**src/rtl/axi_vram_pkg.sv**
```systemverilog
`default_nettype none
// ============================================================================
// Module  : axi_vram_pkg
// Brief   : Shared FSM state type and response codes for the AXI4-Lite VRAM
//           responder.
// Revision: 1.0 - initial release
// ============================================================================
package axi_vram_pkg;

    typedef enum logic [2:0] {
        IDLE       = 3'd0,
        WR_ISSUE   = 3'd1,
        WR_RESP    = 3'd2,
        RD_ISSUE   = 3'd3,
        RD_CAPTURE = 3'd4,
        RD_RESP    = 3'd5
    } axi_vram_state_t;

    localparam logic [1:0] RESP_OKAY   = 2'b00;
    localparam logic [1:0] RESP_SLVERR = 2'b10;

endpackage
`default_nettype wire

```
**src/rtl/axi_lite_vram_responder.sv**
```systemverilog
`default_nettype none
// ============================================================================
// Module  : axi_lite_vram_responder
// Brief   : AXI4-Lite slave mapping reads/writes onto one synchronous memory
//           port. Optional macro VRAM_RANGE_CHECK_EN enables SLVERR on
//           out-of-range accesses; otherwise the word index wraps.
// Revision: 1.0 - initial release
// ============================================================================
module axi_lite_vram_responder
    import axi_vram_pkg::*;
#(
    parameter int C_AXI_DATA_WIDTH = 32,
    parameter int C_AXI_ADDR_WIDTH = 32,
    parameter int DEPTH            = 2048
) (
    input  logic                          axi_aclk,
    input  logic                          axi_aresetn,
    input  logic [C_AXI_ADDR_WIDTH-1:0]   axi_awaddr,
    input  logic [2:0]                    axi_awprot,
    input  logic                          axi_awvalid,
    output logic                          axi_awready,
    input  logic [C_AXI_DATA_WIDTH-1:0]   axi_wdata,
    input  logic [C_AXI_DATA_WIDTH/8-1:0] axi_wstrb,
    input  logic                          axi_wvalid,
    output logic                          axi_wready,
    output logic [1:0]                    axi_bresp,
    output logic                          axi_bvalid,
    input  logic                          axi_bready,
    input  logic [C_AXI_ADDR_WIDTH-1:0]   axi_araddr,
    input  logic [2:0]                    axi_arprot,
    input  logic                          axi_arvalid,
    output logic                          axi_arready,
    output logic [C_AXI_DATA_WIDTH-1:0]   axi_rdata,
    output logic [1:0]                    axi_rresp,
    output logic                          axi_rvalid,
    input  logic                          axi_rready,
    output logic                          mem_en,
    output logic [C_AXI_DATA_WIDTH/8-1:0] mem_we,
    output logic [$clog2(DEPTH)-1:0]      mem_addr,
    output logic [C_AXI_DATA_WIDTH-1:0]   mem_wdata,
    input  logic [C_AXI_DATA_WIDTH-1:0]   mem_rdata
);

    localparam int c_MEM_AW = $clog2(DEPTH);
    localparam int c_IDX_W  = C_AXI_ADDR_WIDTH - 2;
    localparam int c_STRB_W = C_AXI_DATA_WIDTH / 8;

    axi_vram_state_t               r_state;
    axi_vram_state_t               w_next;
    logic                          r_aw_hold;
    logic                          r_w_hold;
    logic [c_IDX_W-1:0]            r_awidx;
    logic [c_IDX_W-1:0]            r_aridx;
    logic [C_AXI_DATA_WIDTH-1:0]   r_wdata;
    logic [c_STRB_W-1:0]           r_wstrb;
    logic                          r_bvalid;
    logic [1:0]                    r_bresp;
    logic                          r_rvalid;
    logic [1:0]                    r_rresp;
    logic [C_AXI_DATA_WIDTH-1:0]   r_rdata;

    logic w_idle;
    logic w_aw_hs;
    logic w_w_hs;
    logic w_ar_hs;
    logic w_wr_ok;
    logic w_rd_ok;
    logic w_unused;

    // Readies are gated by reset so they read 0 while reset is asserted.
    assign w_idle      = (r_state == IDLE);
    assign axi_awready = axi_aresetn && w_idle && !r_aw_hold;
    assign axi_wready  = axi_aresetn && w_idle && !r_w_hold;
    assign axi_arready = axi_aresetn && w_idle && !r_aw_hold && !r_w_hold
                         && !axi_awvalid && !axi_wvalid;

    assign w_aw_hs = axi_awvalid && axi_awready;
    assign w_w_hs  = axi_wvalid  && axi_wready;
    assign w_ar_hs = axi_arvalid && axi_arready;

`ifdef VRAM_RANGE_CHECK_EN
    localparam logic [c_IDX_W-1:0] c_DEPTH_IDX = c_IDX_W'(DEPTH);
    assign w_wr_ok  = (r_awidx < c_DEPTH_IDX);
    assign w_rd_ok  = (r_aridx < c_DEPTH_IDX);
    assign w_unused = ^{axi_awprot, axi_arprot, axi_awaddr[1:0], axi_araddr[1:0]};
`else
    assign w_wr_ok  = 1'b1;
    assign w_rd_ok  = 1'b1;
    assign w_unused = ^{axi_awprot, axi_arprot, axi_awaddr[1:0], axi_araddr[1:0],
                        r_awidx[c_IDX_W-1:c_MEM_AW], r_aridx[c_IDX_W-1:c_MEM_AW]};
`endif

    always_ff @(posedge axi_aclk or negedge axi_aresetn) begin
        if (!axi_aresetn) begin
            r_state <= IDLE;
        end else begin
            r_state <= w_next;
        end
    end

    always_comb begin
        w_next    = r_state;
        mem_en    = 1'b0;
        mem_we    = '0;
        mem_addr  = '0;
        mem_wdata = '0;
        unique case (r_state)
            IDLE: begin
                if ((r_aw_hold || w_aw_hs) && (r_w_hold || w_w_hs)) begin
                    w_next = WR_ISSUE;
                end else if (w_ar_hs) begin
                    w_next = RD_ISSUE;
                end
            end
            WR_ISSUE: begin
                mem_en    = 1'b1;
                mem_addr  = r_awidx[c_MEM_AW-1:0];
                mem_wdata = r_wdata;
                mem_we    = w_wr_ok ? r_wstrb : '0;
                w_next    = WR_RESP;
            end
            WR_RESP: begin
                if (axi_bready) w_next = IDLE;
            end
            RD_ISSUE: begin
                mem_en   = 1'b1;
                mem_addr = r_aridx[c_MEM_AW-1:0];
                w_next   = RD_CAPTURE;
            end
            RD_CAPTURE: begin
                w_next = RD_RESP;
            end
            RD_RESP: begin
                if (axi_rready) w_next = IDLE;
            end
            default: w_next = IDLE;
        endcase
    end

    // Each write half is latched independently; both clear once issued.
    always_ff @(posedge axi_aclk or negedge axi_aresetn) begin
        if (!axi_aresetn) begin
            r_aw_hold <= 1'b0;
            r_w_hold  <= 1'b0;
            r_awidx   <= '0;
            r_wdata   <= '0;
            r_wstrb   <= '0;
            r_aridx   <= '0;
        end else begin
            if (r_state == WR_ISSUE) begin
                r_aw_hold <= 1'b0;
                r_w_hold  <= 1'b0;
            end else begin
                if (w_aw_hs) begin
                    r_aw_hold <= 1'b1;
                    r_awidx   <= axi_awaddr[C_AXI_ADDR_WIDTH-1:2];
                end
                if (w_w_hs) begin
                    r_w_hold <= 1'b1;
                    r_wdata  <= axi_wdata;
                    r_wstrb  <= axi_wstrb;
                end
            end
            if (w_ar_hs) r_aridx <= axi_araddr[C_AXI_ADDR_WIDTH-1:2];
        end
    end

    always_ff @(posedge axi_aclk or negedge axi_aresetn) begin
        if (!axi_aresetn) begin
            r_bvalid <= 1'b0;
            r_bresp  <= RESP_OKAY;
            r_rvalid <= 1'b0;
            r_rresp  <= RESP_OKAY;
            r_rdata  <= '0;
        end else begin
            if (r_state == WR_ISSUE) begin
                r_bvalid <= 1'b1;
                r_bresp  <= w_wr_ok ? RESP_OKAY : RESP_SLVERR;
            end else if ((r_state == WR_RESP) && axi_bready) begin
                r_bvalid <= 1'b0;
            end
            if (r_state == RD_CAPTURE) begin
                r_rvalid <= 1'b1;
                r_rdata  <= w_rd_ok ? mem_rdata : '0;
                r_rresp  <= w_rd_ok ? RESP_OKAY : RESP_SLVERR;
            end else if ((r_state == RD_RESP) && axi_rready) begin
                r_rvalid <= 1'b0;
            end
        end
    end

    assign axi_bvalid = r_bvalid;
    assign axi_bresp  = r_bresp;
    assign axi_rvalid = r_rvalid;
    assign axi_rresp  = r_rresp;
    assign axi_rdata  = r_rdata;

endmodule
`default_nettype wire

```
**config.mk**
```make
export PLATFORM = ihp-sg13g2
export DESIGN_NAME = axi_lite_vram_responder
export DESIGN_NICKNAME = d
export VERILOG_FILES = /design/src/rtl/axi_vram_pkg.sv /design/src/rtl/axi_lite_vram_responder.sv
export SDC_FILE = /design/constraint.sdc
export NUM_CORES = 1
export LEC_CHECK = 0
export BUFFER_PORTS_ARGS = -buffer_cell sg13g2_buf_2
export CAP_MARGIN = 20
export CORE_ASPECT_RATIO = 1.25
export CORE_MARGIN = 18
export CORE_UTILIZATION = 30
export DETAILED_ROUTE_END_ITERATION = 8
export GPL_TIMING_DRIVEN = 0
export SETUP_SLACK_MARGIN = 0.5
export SYNTH_ARGS = -nofsm -noshare
export SYNTH_HDL_FRONTEND = slang
export SYNTH_SLANG_ARGS = --single-unit
```
**constraint.sdc**
```tcl
create_clock -name axi_aclk -period 2.19 [get_ports axi_aclk]
set_input_delay 0.219 -clock axi_aclk [delete_from_list [all_inputs] [get_ports axi_aclk]]
set_output_delay 0.219 -clock axi_aclk [all_outputs]
set_load 0.02 [all_outputs]
```
==> results.md, run 1 <==
- The run finished, with violations left.
- The final reports fail on max-fanout violations.
- The floorplan step set the die width to around 180 µm.
- The flip-flop and latch count after synthesis is 97.
- The max-slew violation total from the final report was 0.
- Summed over all cells, the static leakage comes to 0.972 µW.
- The placer congestion estimate is 0.570.
- The portion of synthesized cell area occupied by the leading cell type is 62.3%.
- The number of well taps is 0.
- The critical path buffer and inverter count is 6.
- The largest total area in the synthesized netlist belongs to dfrbpq_1.
- The routed via count is 3078.
- The smallest clock period supported by the final layout is computed as 1580 ps.
- The total setup violations reported at the end of the flow is 0.
- The total area of multi-input combinational cells is 2530 µm².
- Setup repair after global routing left no endpoint under its margin.
- The die covers 38300 µm².
- By area the synthesized netlist is led by dfrbpq_1 62%, mux2_1 21%, and2_1 4.3%, nand2_1 2.5%, a21oi_1 2.0%.
- After clock tree synthesis, the clock-pin slew on the worst setup and hold paths is 30 ps.
- The worst setup skew after layout is ~4.4 ps.
- At the pin with the least slew margin, the transition time is 313 ps.
- The total clock buffers created by CTS is 17.
- The initial utilization of the core area, before any placement, comes to 30.9%.
- The fraction of layout cells with a size suffix above 1 is 40.1%.
- Once placement finished, the instance area stood at ~9500 µm².
- The fraction of the cycle the final worst path needs is slightly above 70%.
- Max-cap violations in this run came to 0.
- The cell that appears most often on the critical path is buf_8.
- After clock tree synthesis, the flow added hold-fix buffers numbering 0.
- CTS built an H-tree with a depth of 4.
- At the end of the flow, the number of nets in the layout was 706.
- The buffer cell driving the clock tree root is buf_8.
- The worst hold path startpoint is mem_rdata[16].
- The number of max-fanout violations in the final report is 1.
- At the worst endpoint, the required time is 1970 ps.
- The post-route antenna net violation count is 0.
- For this block, the initial DRC count from the detailed router was 81.
- The sequential element share of the synthesized area is 62.3%.
- The slowest stage of the critical path is the dfrbpq_1 cell.
- The half-perimeter wire length after detailed placement is 14900 µm.
- The area inside the core boundary is 24700 µm².
- The part of the total power dissipated in combinational logic is 28.7%.
- In the final layout, flip-flops and latches occupy 4750 µm².
- The detailed-route DRC error count is 0.
- Headroom to the max-slew limit came out at 87.5%.
- The row count is 46.
- The clock net in this run drives a total of 97 sinks.
- The delay of the slowest critical-path stage is around 230 ps.
- The worst setup path is of the flop to output pin kind.
- The worst hold path was traced through 2 stages.
- The critical register-to-register path endpoint is r_wdata[10].
- Net switching is between 20% and 30% of the power.
- The initial antenna violation count is 0.
- The source of the worst register-to-register timing path is r_state[1].
- The sort of element at the end of the critical path is an output pin.
- The critical path startpoint category is a flop.
- The deepest clock path buffer count is 2.
- The reg-to-reg setup timing slack is 680 ps.
- The internal power is around 6000 µW.
- The arrival time at the worst endpoint is 1360 ps.
- For this run, the number of Yosys warnings is 1.
- The path with the worst hold slack has its endpoint at axi_rdata[16].
- The critical path goes through inv_1, nand2_2, nor2_2, buf_8, buf_8, buf_2, buf_8, and2_1, buf_2.
- The first global-routing pass estimated roughly 27000 µm of wire.
- The detailed-routing iteration count for the pre-antenna-repair pass is 4.
- In the routed layout, each cell is associated on average with a via count of 5.36.
- The final wirelength is 18400 µm.
- The floorplan step set the die height to 214 µm.
- The number of instances in the synthesized netlist is 318.
- Dividing the detail-routed wire length by the instance count gives 32.0 µm.
- The peak fanout along the critical path is 8.
- Grouping stages by cell kind, the critical path spends the most delay in buffers and inverters.
- The number of antenna diodes in the final layout is 0.
- After filler insertion, the fill cell instance count of the layout stands at 1466.
- Port buffering added 181 buffers.
- The count of different cell masters after synthesis is 26.
- Timing would allow up to 634 MHz.
- The clock network accounts for 21.5% of the total power.
- The via count of the first global-routing pass is between 3000 and 4000.
- The total overflow left after global routing is 0.
- Pin placement for this block handled 234 I/O pins.
- The TritonCTS clock tree is done.
- The most common flop cell mapped by yosys is dfrbpq_1.
- The number of cells on the worst reg-to-reg path is 10.
- The final number of hold-violating endpoints is 0.
- Global routing consumed, over all layers together, 6.46% of the routing resources.
- The sequential share of power is between 40% and 50%.
- Compared with the post-synthesis result, the final layout area differs by 38.0%.
- Entering global routing, the biggest net connects 17 pins.
- The analysis attributes to net switching a power of 1910 µW.
- The final non-filler cell area is around 11000 µm².
- The mean instance size in the synthesized netlist is between 20 and 25 µm².
- The total negative slack for setup checks is 0 ps.
- The source-to-sink clock delay at the later pin of the worst-skew pair is 290 ps.
- The worst ir drop on vdd is 0.00705 V.
- The summed instance area of the synthesized netlist is about 7600 µm².
- Dividing total power by cell area gives a power density of 742 nW/µm².
- The worst hold path belongs to the class input pin to flop.
flip-flops by register name (all words and copies together) (netlist names):
| name | cells |
|---|---|
| r_aw_hold | 1 |
| r_wdata | 32 |
| axi_bvalid | 1 |
| axi_rvalid | 1 |
| r_w_hold | 1 |
| axi_rdata | 32 |
| r_state | 3 |
| r_awidx | 11 |
| r_wstrb | 4 |
| r_aridx | 11 |
power by group through the flow:
stage | registers [µW] | clock network [µW] | logic, µW
2_1_floorplan | 4010 | 0 | 1180
3_3_place_gp | 3900 | 0 | 2070
3_5_place_dp | 3900 | 0 | 2180
4_1_cts | 3900 | 1710 | 2220
5_1_grt | 3960 | 1780 | 2420
6_report | 3890 | 1680 | 2240
repair_timing:
action                                  CTS  global route
endpoints found under the hold margin     0             0
endpoints found under the setup margin   78            56
pin swaps                                 2             3
setup buffers                             3             3
gates resized for setup                  15            10
metrics by stage:
stage	utilization [%]	power, µW	hold WS (ps)	cells	setup slack, ps
2_1_floorplan	-	5180	292	321	932
3_3_place_gp	37.6	5970	292	502	-155
3_5_place_dp	38.6	6080	303	536	-79.4
4_1_cts	42.2	7820	91.6	571	499
5_1_grt	42.6	8160	86.0	574	477
6_report	42.6	7800	116	574	613
layout make-up:
cell class	instances	share of cell area, %
Clock inverter	15	0.776
Buffer	23	3.04
Clock buffer	17	7.12
Sequential cell	97	45.2
Inverter	7	0.362
Timing Repair Buffer	221	19.2
Tie cell	4	0.276
Multi-Input combinational cell	190	24.1
routing by layer:
layer   wire (µm)  vias up  global-route usage (%)
Metal4         47        0                       0
Metal5          0        -                       0
Metal3       8490       12                    10.8
Metal2       9820     1411                    15.5
Metal1          -     1655                       -
worst max path at each step:
stage / from / end / slack [ps] / cells past startpoint
2_1_floorplan: r_state[1] / r_awidx[10] / 930 / 6
5_1_grt: axi_aresetn / r_wdata[10] / 480 / 13
6_report: r_state[2] / mem_wdata[10] / 610 / 9
4_1_cts: r_state[0] / mem_wdata[10] / 500 / 10
3_5_place_dp: axi_aresetn / r_wdata[5] / -80 / 12
3_3_place_gp: axi_aresetn / r_state[0] / -160 / 7
cell families after synthesis:
family	synth area share (%)
mux	21.4
other cells	0.0952
simple gates	8.95
buf+inv	4.45
compound gates	2.74
flops	62.3
cells in the final DEF, fill, tap and decap left out, types with 4 or more instances in the layout:
cell	n
buf_2	192
dfrbpq_1	97
mux2_1	90
buf_1	37
and2_1	36
nand2_1	25
inv_1	22
a21oi_1	17
buf_16	17
buf_8	10
buf_4	5
tielo	4
cells in the mapped netlist (3+ instances only):
cell type / n
a21oi_1: 17
and2_1: 36
buf_1: 10
buf_2: 5
buf_4: 3
buf_8: 4
dfrbpq_1: 97
inv_1: 7
mux2_1: 90
nand2_1: 26
nor2_1: 4
nor3_1: 3
o21ai_1: 3
(Power assumes the default switching activity.)
==> inputs of run 2 (changes only) <==
- clock period: 2.19 -> 1.6 ns (I/O delays scaled with it)
==> run 2 against run 1 <==
Net effect: sequential power grew 37%; largest power group unchanged; critical path depth grew 1; combinational power grew 93%; worst setup slack lost 410 ps; register-to-register slack lost 440 ps; core utilization grew 7.2 points; critical endpoint is now mem_wdata[12]; power grew 53%; via count grew 7.4%; the run still ends with max-fanout violations unresolved; worst hold slack lost 66 ps; die area is the same.
==> results.md, run 2 (synthesis results as in run 1) <==
- The via count of the first global-routing pass came to 3671 (+3.5%).
- The routed length per instance is 31.6 µm (-1.1%).
- The library cell contributing the largest single delay on the critical path is dfrbpq_1.
- The detailed-route DRC error count came to 0 (unchanged).
- Setup repair after global routing could not meet its margin everywhere.
- The total length of routed Metal3 wires was 8640 µm (+1.8%).
- STA classifies the critical path endpoint as an output pin.
- The TritonCTS clock tree is done.
- The power per standard cell area is 972 nW/µm² (+31%).
- The final global-route overflow total was 0 (unchanged).
- The number of max-fanout violations in the final report is 1 (unchanged).
- The path depth of the worst reg2reg path is 11 (+1).
- The count of nets after finishing came to 747 (+5.8%).
- The clock transition at the registers of the reported paths came to 30 ps (about the same).
- Traced cell by cell, the critical path runs through buf_2, buf_8, nand2_2, nor2_2, buf_2, buf_8, buf_8, buf_16, and2_2, buf_8.
- The count of clock tree sinks is 97 (unchanged).
- The reg-to-reg setup timing slack is 240 ps (-440 ps).
- The number of diodes added for antenna fixing is 0 (unchanged).
- The placer congestion estimate was 0.566 (-0.75%).
- The most critical setup path has its endpoint at mem_wdata[12].
- The y dimension of the die was 214 µm (unchanged).
- The overall power is 12000 µW (+53%).
- The delay of the slowest critical-path stage came to 170 ps (-60 ps).
- In the layout the commonest cells are 172 x buf_2, 96 x dfrbpq_1, 90 x mux2_1, 48 x buf_8, 40 x buf_1.
- The half-perimeter wire length after detailed placement came to 15000 µm (+0.89%).
- The deepest clock path buffer count is 2 (unchanged).
- The first-pass GRT wire length was 28300 µm (+4.4%).
- The violation count after the first detailed-route iteration is 133 (+64%).
- The cell family contributing the most delay on the critical path is buffers and inverters.
- The max-slew violation total from the final report is 0 (unchanged).
- The fraction of layout cells with a size suffix above 1 is 47.2% (+7.1 points).
- The area inside the core boundary is 24700 µm² (unchanged).
- The arrival time at the worst endpoint is 1240 ps (-120 ps).
- Relative to the synthesized area, the layout overhead comes to 61.4%.
- The total leakage power was 0.906 µW (-6.7%).
- The fraction of the cycle the final worst path needs is around 87%.
- The level count of the clock H-tree came to 4 (unchanged).
- The data required time at the worst endpoint came to 1440 ps (-530 ps).
- The number of max-cap violations was 0 (unchanged).
- The worst setup skew after layout is 9.28 ps (+4.92 ps).
- The beginning of the critical path is r_state[0].
- The number of port buffers is 181 (unchanged).
- The most numerous cell on the critical path is buf_8.
- The routed via count is 3307 (+7.4%).
- The actual transition at the worst max-transition pin is 250 ps (-63.5 ps).
- The total negative slack for setup checks is 0 ps (unchanged).
- The layout filler cell count is 1357 (-7.4%).
- The peak fanout along the critical path came to 8 (unchanged).
- The worst hold path startpoint is mem_rdata[29].
- The checks that failed: max-fanout violations.
- The total clock buffers created by CTS is 17 (unchanged).
- The critical path is of the flop to output pin type.
- Static timing analysis puts the maximum clock frequency at a little over 700 MHz.
- The source-to-sink clock delay at the later pin of the worst-skew pair came to 300 ps (about the same).
- The count of hold buffers inserted by post-cts repair was 0 (unchanged).
- The flow ran to the end, but the final reports show violations.
- The die outline area is 38300 µm² (unchanged).
- The class of the most critical hold timing path is input pin to flop.
- The detailed-routing iteration count for the pre-antenna-repair pass is 4 (unchanged).
- The critical path buffer and inverter count was 7 (+1).
- STA classifies the critical path startpoint as a flop.
- The clock period minus final worst setup slack is 1400 ps.
- The via-per-instance ratio is 5.38 (+0.28%).
- The final number of hold-violating endpoints is 0 (unchanged).
- The most common cell after layout, fill and taps aside is buf_2.
- The number of ports placed on the die boundary is 234 (unchanged).
- The number of well taps was 0 (unchanged).
- The length of routed wiring on Metal2 was 10700 µm (+9.1%).
- The row count is 46 (unchanged).
- The die outline width was 179 µm (unchanged).
- The initial antenna violation count is 0 (unchanged).
- The aggregate global-route resource usage is 6.80% (+0.34 points).
- The starting density of the core was 30.9% (unchanged).
- The final wirelength is 19500 µm (+5.9%).
- The total number of cells along the worst setup path was 10 (+1).
- The post-route antenna net violation count came to 0 (unchanged).
- The worst register-to-register path ends at r_wdata[0].
- The total setup violations reported at the end of the flow is 0 (unchanged).
- The detailed-routed wire length on Metal4 is 92 µm (+96%).
- The largest net degree at the start of global routing is 17 (unchanged).
- The worst slew margin relative to its limit is 90.0% (+2.5 points).
- The startpoint identified for the worst register-to-register timing path is r_state[1].
- The worst ir drop on vdd came to 0.0134 V (+89%).
- The buffer cell driving the clock tree root is buf_8.
==> run 2: changes by cell type in the layout (fill, tap and decap cells not counted), sizes merged <==
cell / before / now
buf: 261 / 302
==> run 2: metal layers <==
layer / vias to the layer above / track usage (%) / share of wire [%]
Metal1: 1743 / - / -
Metal3: 20 / 10.7 / 44
Metal2: 1544 / 17.1 / 55
Metal5: - / 0 / 0
Metal4: 0 / 0 / 0.47
==> run 2: worst min path at each step <==
stage	to	slack, ps	cells after the start
2_1_floorplan	axi_bvalid	260	0
3_3_place_gp	axi_bvalid	290	2
3_5_place_dp	axi_bvalid	300	2
4_1_cts	r_aridx[9]	30	2
5_1_grt	axi_rdata[29]	4	2
6_report	axi_rdata[29]	50	2
==> run 2: report_power, final <==
group	total (µW)	switching [µW]	internal (µW)
logic	4330	1730	2600
registers	5340	400	4940
clock network	2290	769	1520
==> run 2: worst register-to-register path, delay by kind of cell (launching register included) <==
kind | cells | stage delay, ps
buffers and inverters | 7 | 570
AND/OR/NAND/NOR | 3 | 360
flip-flops | 1 | 180
multiplexers | 1 | 130
==> run 2: layout make-up <==
class | count | area (µm²) | share of cell area [%]
Buffer | 23 | 488 | 3.97
Clock buffer | 17 | 749 | 6.09
Clock inverter | 15 | 81.6 | 0.664
Inverter | 7 | 50.8 | 0.413
Multi-Input combinational cell | 190 | 2620 | 21.3
Sequential cell | 97 | 4750 | 38.6
Tie cell | 4 | 29.0 | 0.236
Timing Repair Buffer | 262 | 3530 | 28.7
==> run 2: through the flow <==
stage / instance area, µm² / worst slack [ps] / hold slack, ps / util, % / cells
global route: 12300 / 114 / 3.94 / 49.8 / 615
CTS: 11600 / 175 / 33.3 / 46.9 / 597
floorplan: 7690 / 387 / 257 / - / 321
finish: 12300 / 203 / 50.0 / 49.8 / 615
global placement: 9330 / -670 / 288 / 37.8 / 502
detailed placement: 9570 / -496 / 298 / 38.7 / 535
==> run 2: what timing repair did <==
action	in CTS	in global routing
setup endpoints to repair	138	142
pin swaps	16	8
gates resized for setup	110	58
setup buffers	30	18
==> inputs of run 3 (changes only) <==
- CTS_CLUSTER_DIAMETER: not set -> 60
- GPL_TIMING_DRIVEN: 0 -> not set
- HOLD_SLACK_MARGIN: not set -> 0.03
==> run 3 against run 2 <==
Net effect: the run still ends with max-fanout violations unresolved; non-clock buffer count is 31 lower; worst hold slack improved by 10 ps; die area is the same; worst setup slack gained 130 ps; critical endpoint is now mem_wdata[6]; largest cell class unchanged; largest power group unchanged.
==> results.md, run 3 (synthesis results as in run 1) <==
- The flow ran to the end, but the final reports show violations.
- The final reports fail on max-fanout violations.
- The path class of the tightest hold or removal check is input pin to flop.
- The final number of hold-violating endpoints is 0 (unchanged).
- The layout filler cell count is 1385 (+2.1%).
- The number of port buffers is 181 (unchanged).
- The placer congestion estimate is 0.556 (-1.7%).
- The worst setup skew after layout is 2.17 ps (-7.12 ps).
- The count of clock tree sinks is 97 (unchanged).
- The total setup violations reported at the end of the flow is 0 (unchanged).
- The worst slew margin relative to its limit is 90.6% (+0.57 points).
- The largest net degree at the start of global routing came to 17 (unchanged).
- The number of well taps was 0 (unchanged).
- The count of nets after finishing is 716 (-4.1%).
- The most common cell after layout, fill and taps aside is buf_2.
- The total length of routed Metal3 wires was 8040 µm (-7.0%).
- The deepest clock path buffer count was 2 (unchanged).
- The critical path is of the flop to output pin type.
- The level count of the clock H-tree is 4 (unchanged).
- The row count is 46 (unchanged).
- In the layout the commonest cells are 164 x buf_2, 94 x dfrbpq_1, 90 x mux2_1, 49 x buf_8, 36 x and2_1.
- The post-route antenna net violation count is 0 (unchanged).
- The total negative slack for setup checks is 0 ps (unchanged).
- The fraction of layout cells with a size suffix above 1 is 48.8% (+1.6 points).
- The number of max-fanout violations in the final report was 1 (unchanged).
- The die outline width is 179 µm (unchanged).
- The routed via count is 3155 (-4.6%).
- The clock transition at the registers of the reported paths was 30 ps (about the same).
- The fraction of the cycle the final worst path needs is 79.1% (-8.2 points).
- The detailed-routed wire length on Metal4 is 197 µm (+110%).
- The max-slew violation total from the final report was 0 (unchanged).
- The peak fanout along the critical path is 6 (-2).
- The post-route worst setup slack is 335 ps (+131 ps).
- The pre-CTS setup slack came to 180 ps (+675 ps).
- The post-layout utilization of the core is 47.4% (-2.4 points).
- The aggregate global-route resource usage was 6.12% (-0.68 points).
- The buffer cell driving the clock tree root is buf_8.
- The arrival time at the worst endpoint is 1110 ps (-130 ps).
- The routed length per instance is 31.3 µm (-1.2%).
- The final global-route overflow total is 0 (unchanged).
- The count of hold buffers inserted by post-cts repair is 0 (unchanged).
- The detailed-route DRC error count is 0 (unchanged).
- The worst ir drop on vdd is 0.00781 V (-42%).
- The number of ports placed on the die boundary was 234 (unchanged).
- The source-to-sink clock delay at the later pin of the worst-skew pair came to 290 ps (about the same).
- The area growth from synthesis to layout is 53.7%.
- The power per standard cell area is 1000 nW/µm² (+3.1%).
- The worst setup path is captured at an output pin.
- The total leakage power is 0.935 µW (+3.1%).
- The final wirelength is 18300 µm (-6.1%).
- The TritonCTS clock tree is done.
- The length of routed wiring on Metal2 was 10000 µm (-6.5%).
- The initial antenna violation count came to 0 (unchanged).
- The die outline area is 38300 µm² (unchanged).
- The worst setup path is launched from a flop.
- Setup repair after global routing could not meet its margin everywhere.
- The area inside the core boundary is 24700 µm² (unchanged).
- The data required time at the worst endpoint is 1440 ps (about the same).
- The first-pass GRT wire length was 25800 µm (-8.8%).
- The detailed-routing iteration count for the pre-antenna-repair pass is 4 (unchanged).
- The total clock buffers created by CTS is 17 (unchanged).
- The number of diodes added for antenna fixing is 0 (unchanged).
- The starting density of the core was 30.9% (unchanged).
- The number of max-cap violations is 0 (unchanged).
- The violation count after the first detailed-route iteration was 129 (-3.0%).
- The via count of the first global-routing pass is 3466 (-5.6%).
- The top achievable clock speed is 790 MHz (+10%).
- The clock period minus final worst setup slack was 1270 ps (-131 ps).
- The actual transition at the worst max-transition pin came to 236 ps (-14.3 ps).
- The half-perimeter wire length after detailed placement is 14000 µm (-6.9%).
- The via-per-instance ratio is 5.40 (+0.47%).
- The y dimension of the die is 214 µm (unchanged).
==> run 3: changes by cell type in the layout (fill, tap and decap cells not counted), sizes merged <==
cell / before / now
buf: 302 / 271
==> run 3: metal layers <==
metal | global-route usage, % | part of all wire (%)
Metal2 | 15.0 | 55
Metal3 | 10.0 | 44
Metal4 | 0 | 1.1
Metal5 | 0 | 0
==> run 3: what timing repair did <==
item / CTS / global route
endpoints found under the setup margin: 141 / 144
setup buffers: 16 / 12
gates resized for setup: 87 / 61
pin swaps: 11 / 16
==> run 3: path summary, 6_finish.rpt <==
kind | cells after the start | slack, ps | from | to
min in group asynchronous | 1 | 100 | axi_aresetn | r_wdata[10]
max | 7 | 330 | r_state[1] | mem_wdata[6]
min reg2reg | 1 | 310 | r_wdata[22] | r_wdata[22]
max reg2reg | 8 | 360 | r_state[1] | r_aridx[8]
max in group asynchronous | 5 | 620 | axi_aresetn | axi_rdata[23]
min | 2 | 60 | mem_rdata[30] | axi_rdata[30]
==> run 3: stage by stage <==
stage               hold WS, ps  area (µm²)  power (µW)  cells
detailed placement          304        9360        8250    524
global route               32.8       11700       12200    584
CTS                        38.4       11100       11300    572
finish                     60.2       11700       11700    584
floorplan                   257        7690        7120    321
global placement            297        9360        8170    524
==> run 3: critical path, stage by stage (launching register included) <==
cell and delay [ps]:
dfrbpq_2 200, buf_8 80, nor2_2 70, buf_8 110
buf_8 80, buf_16 70, and2_1 100, buf_8 90
==> run 3: final cells by class <==
cell class                      instances  area, µm²  share of cell area (%)
Clock buffer                           17        749                    6.40
Clock inverter                         15       81.6                   0.697
Inverter                                7       58.1                   0.496
Multi-Input combinational cell        190       2650                    22.7
Sequential cell                        97       4760                    40.6
Tie cell                                4       29.0                   0.248
Timing Repair Buffer                  254       3390                    28.9
==> run 3: where the power goes <==
part,switching (µW),total (µW),internal (µW)
sequential,426,5370,4940
clock,752,2280,1520
combinational,1670,4110,2440
total,2840,11700,8900
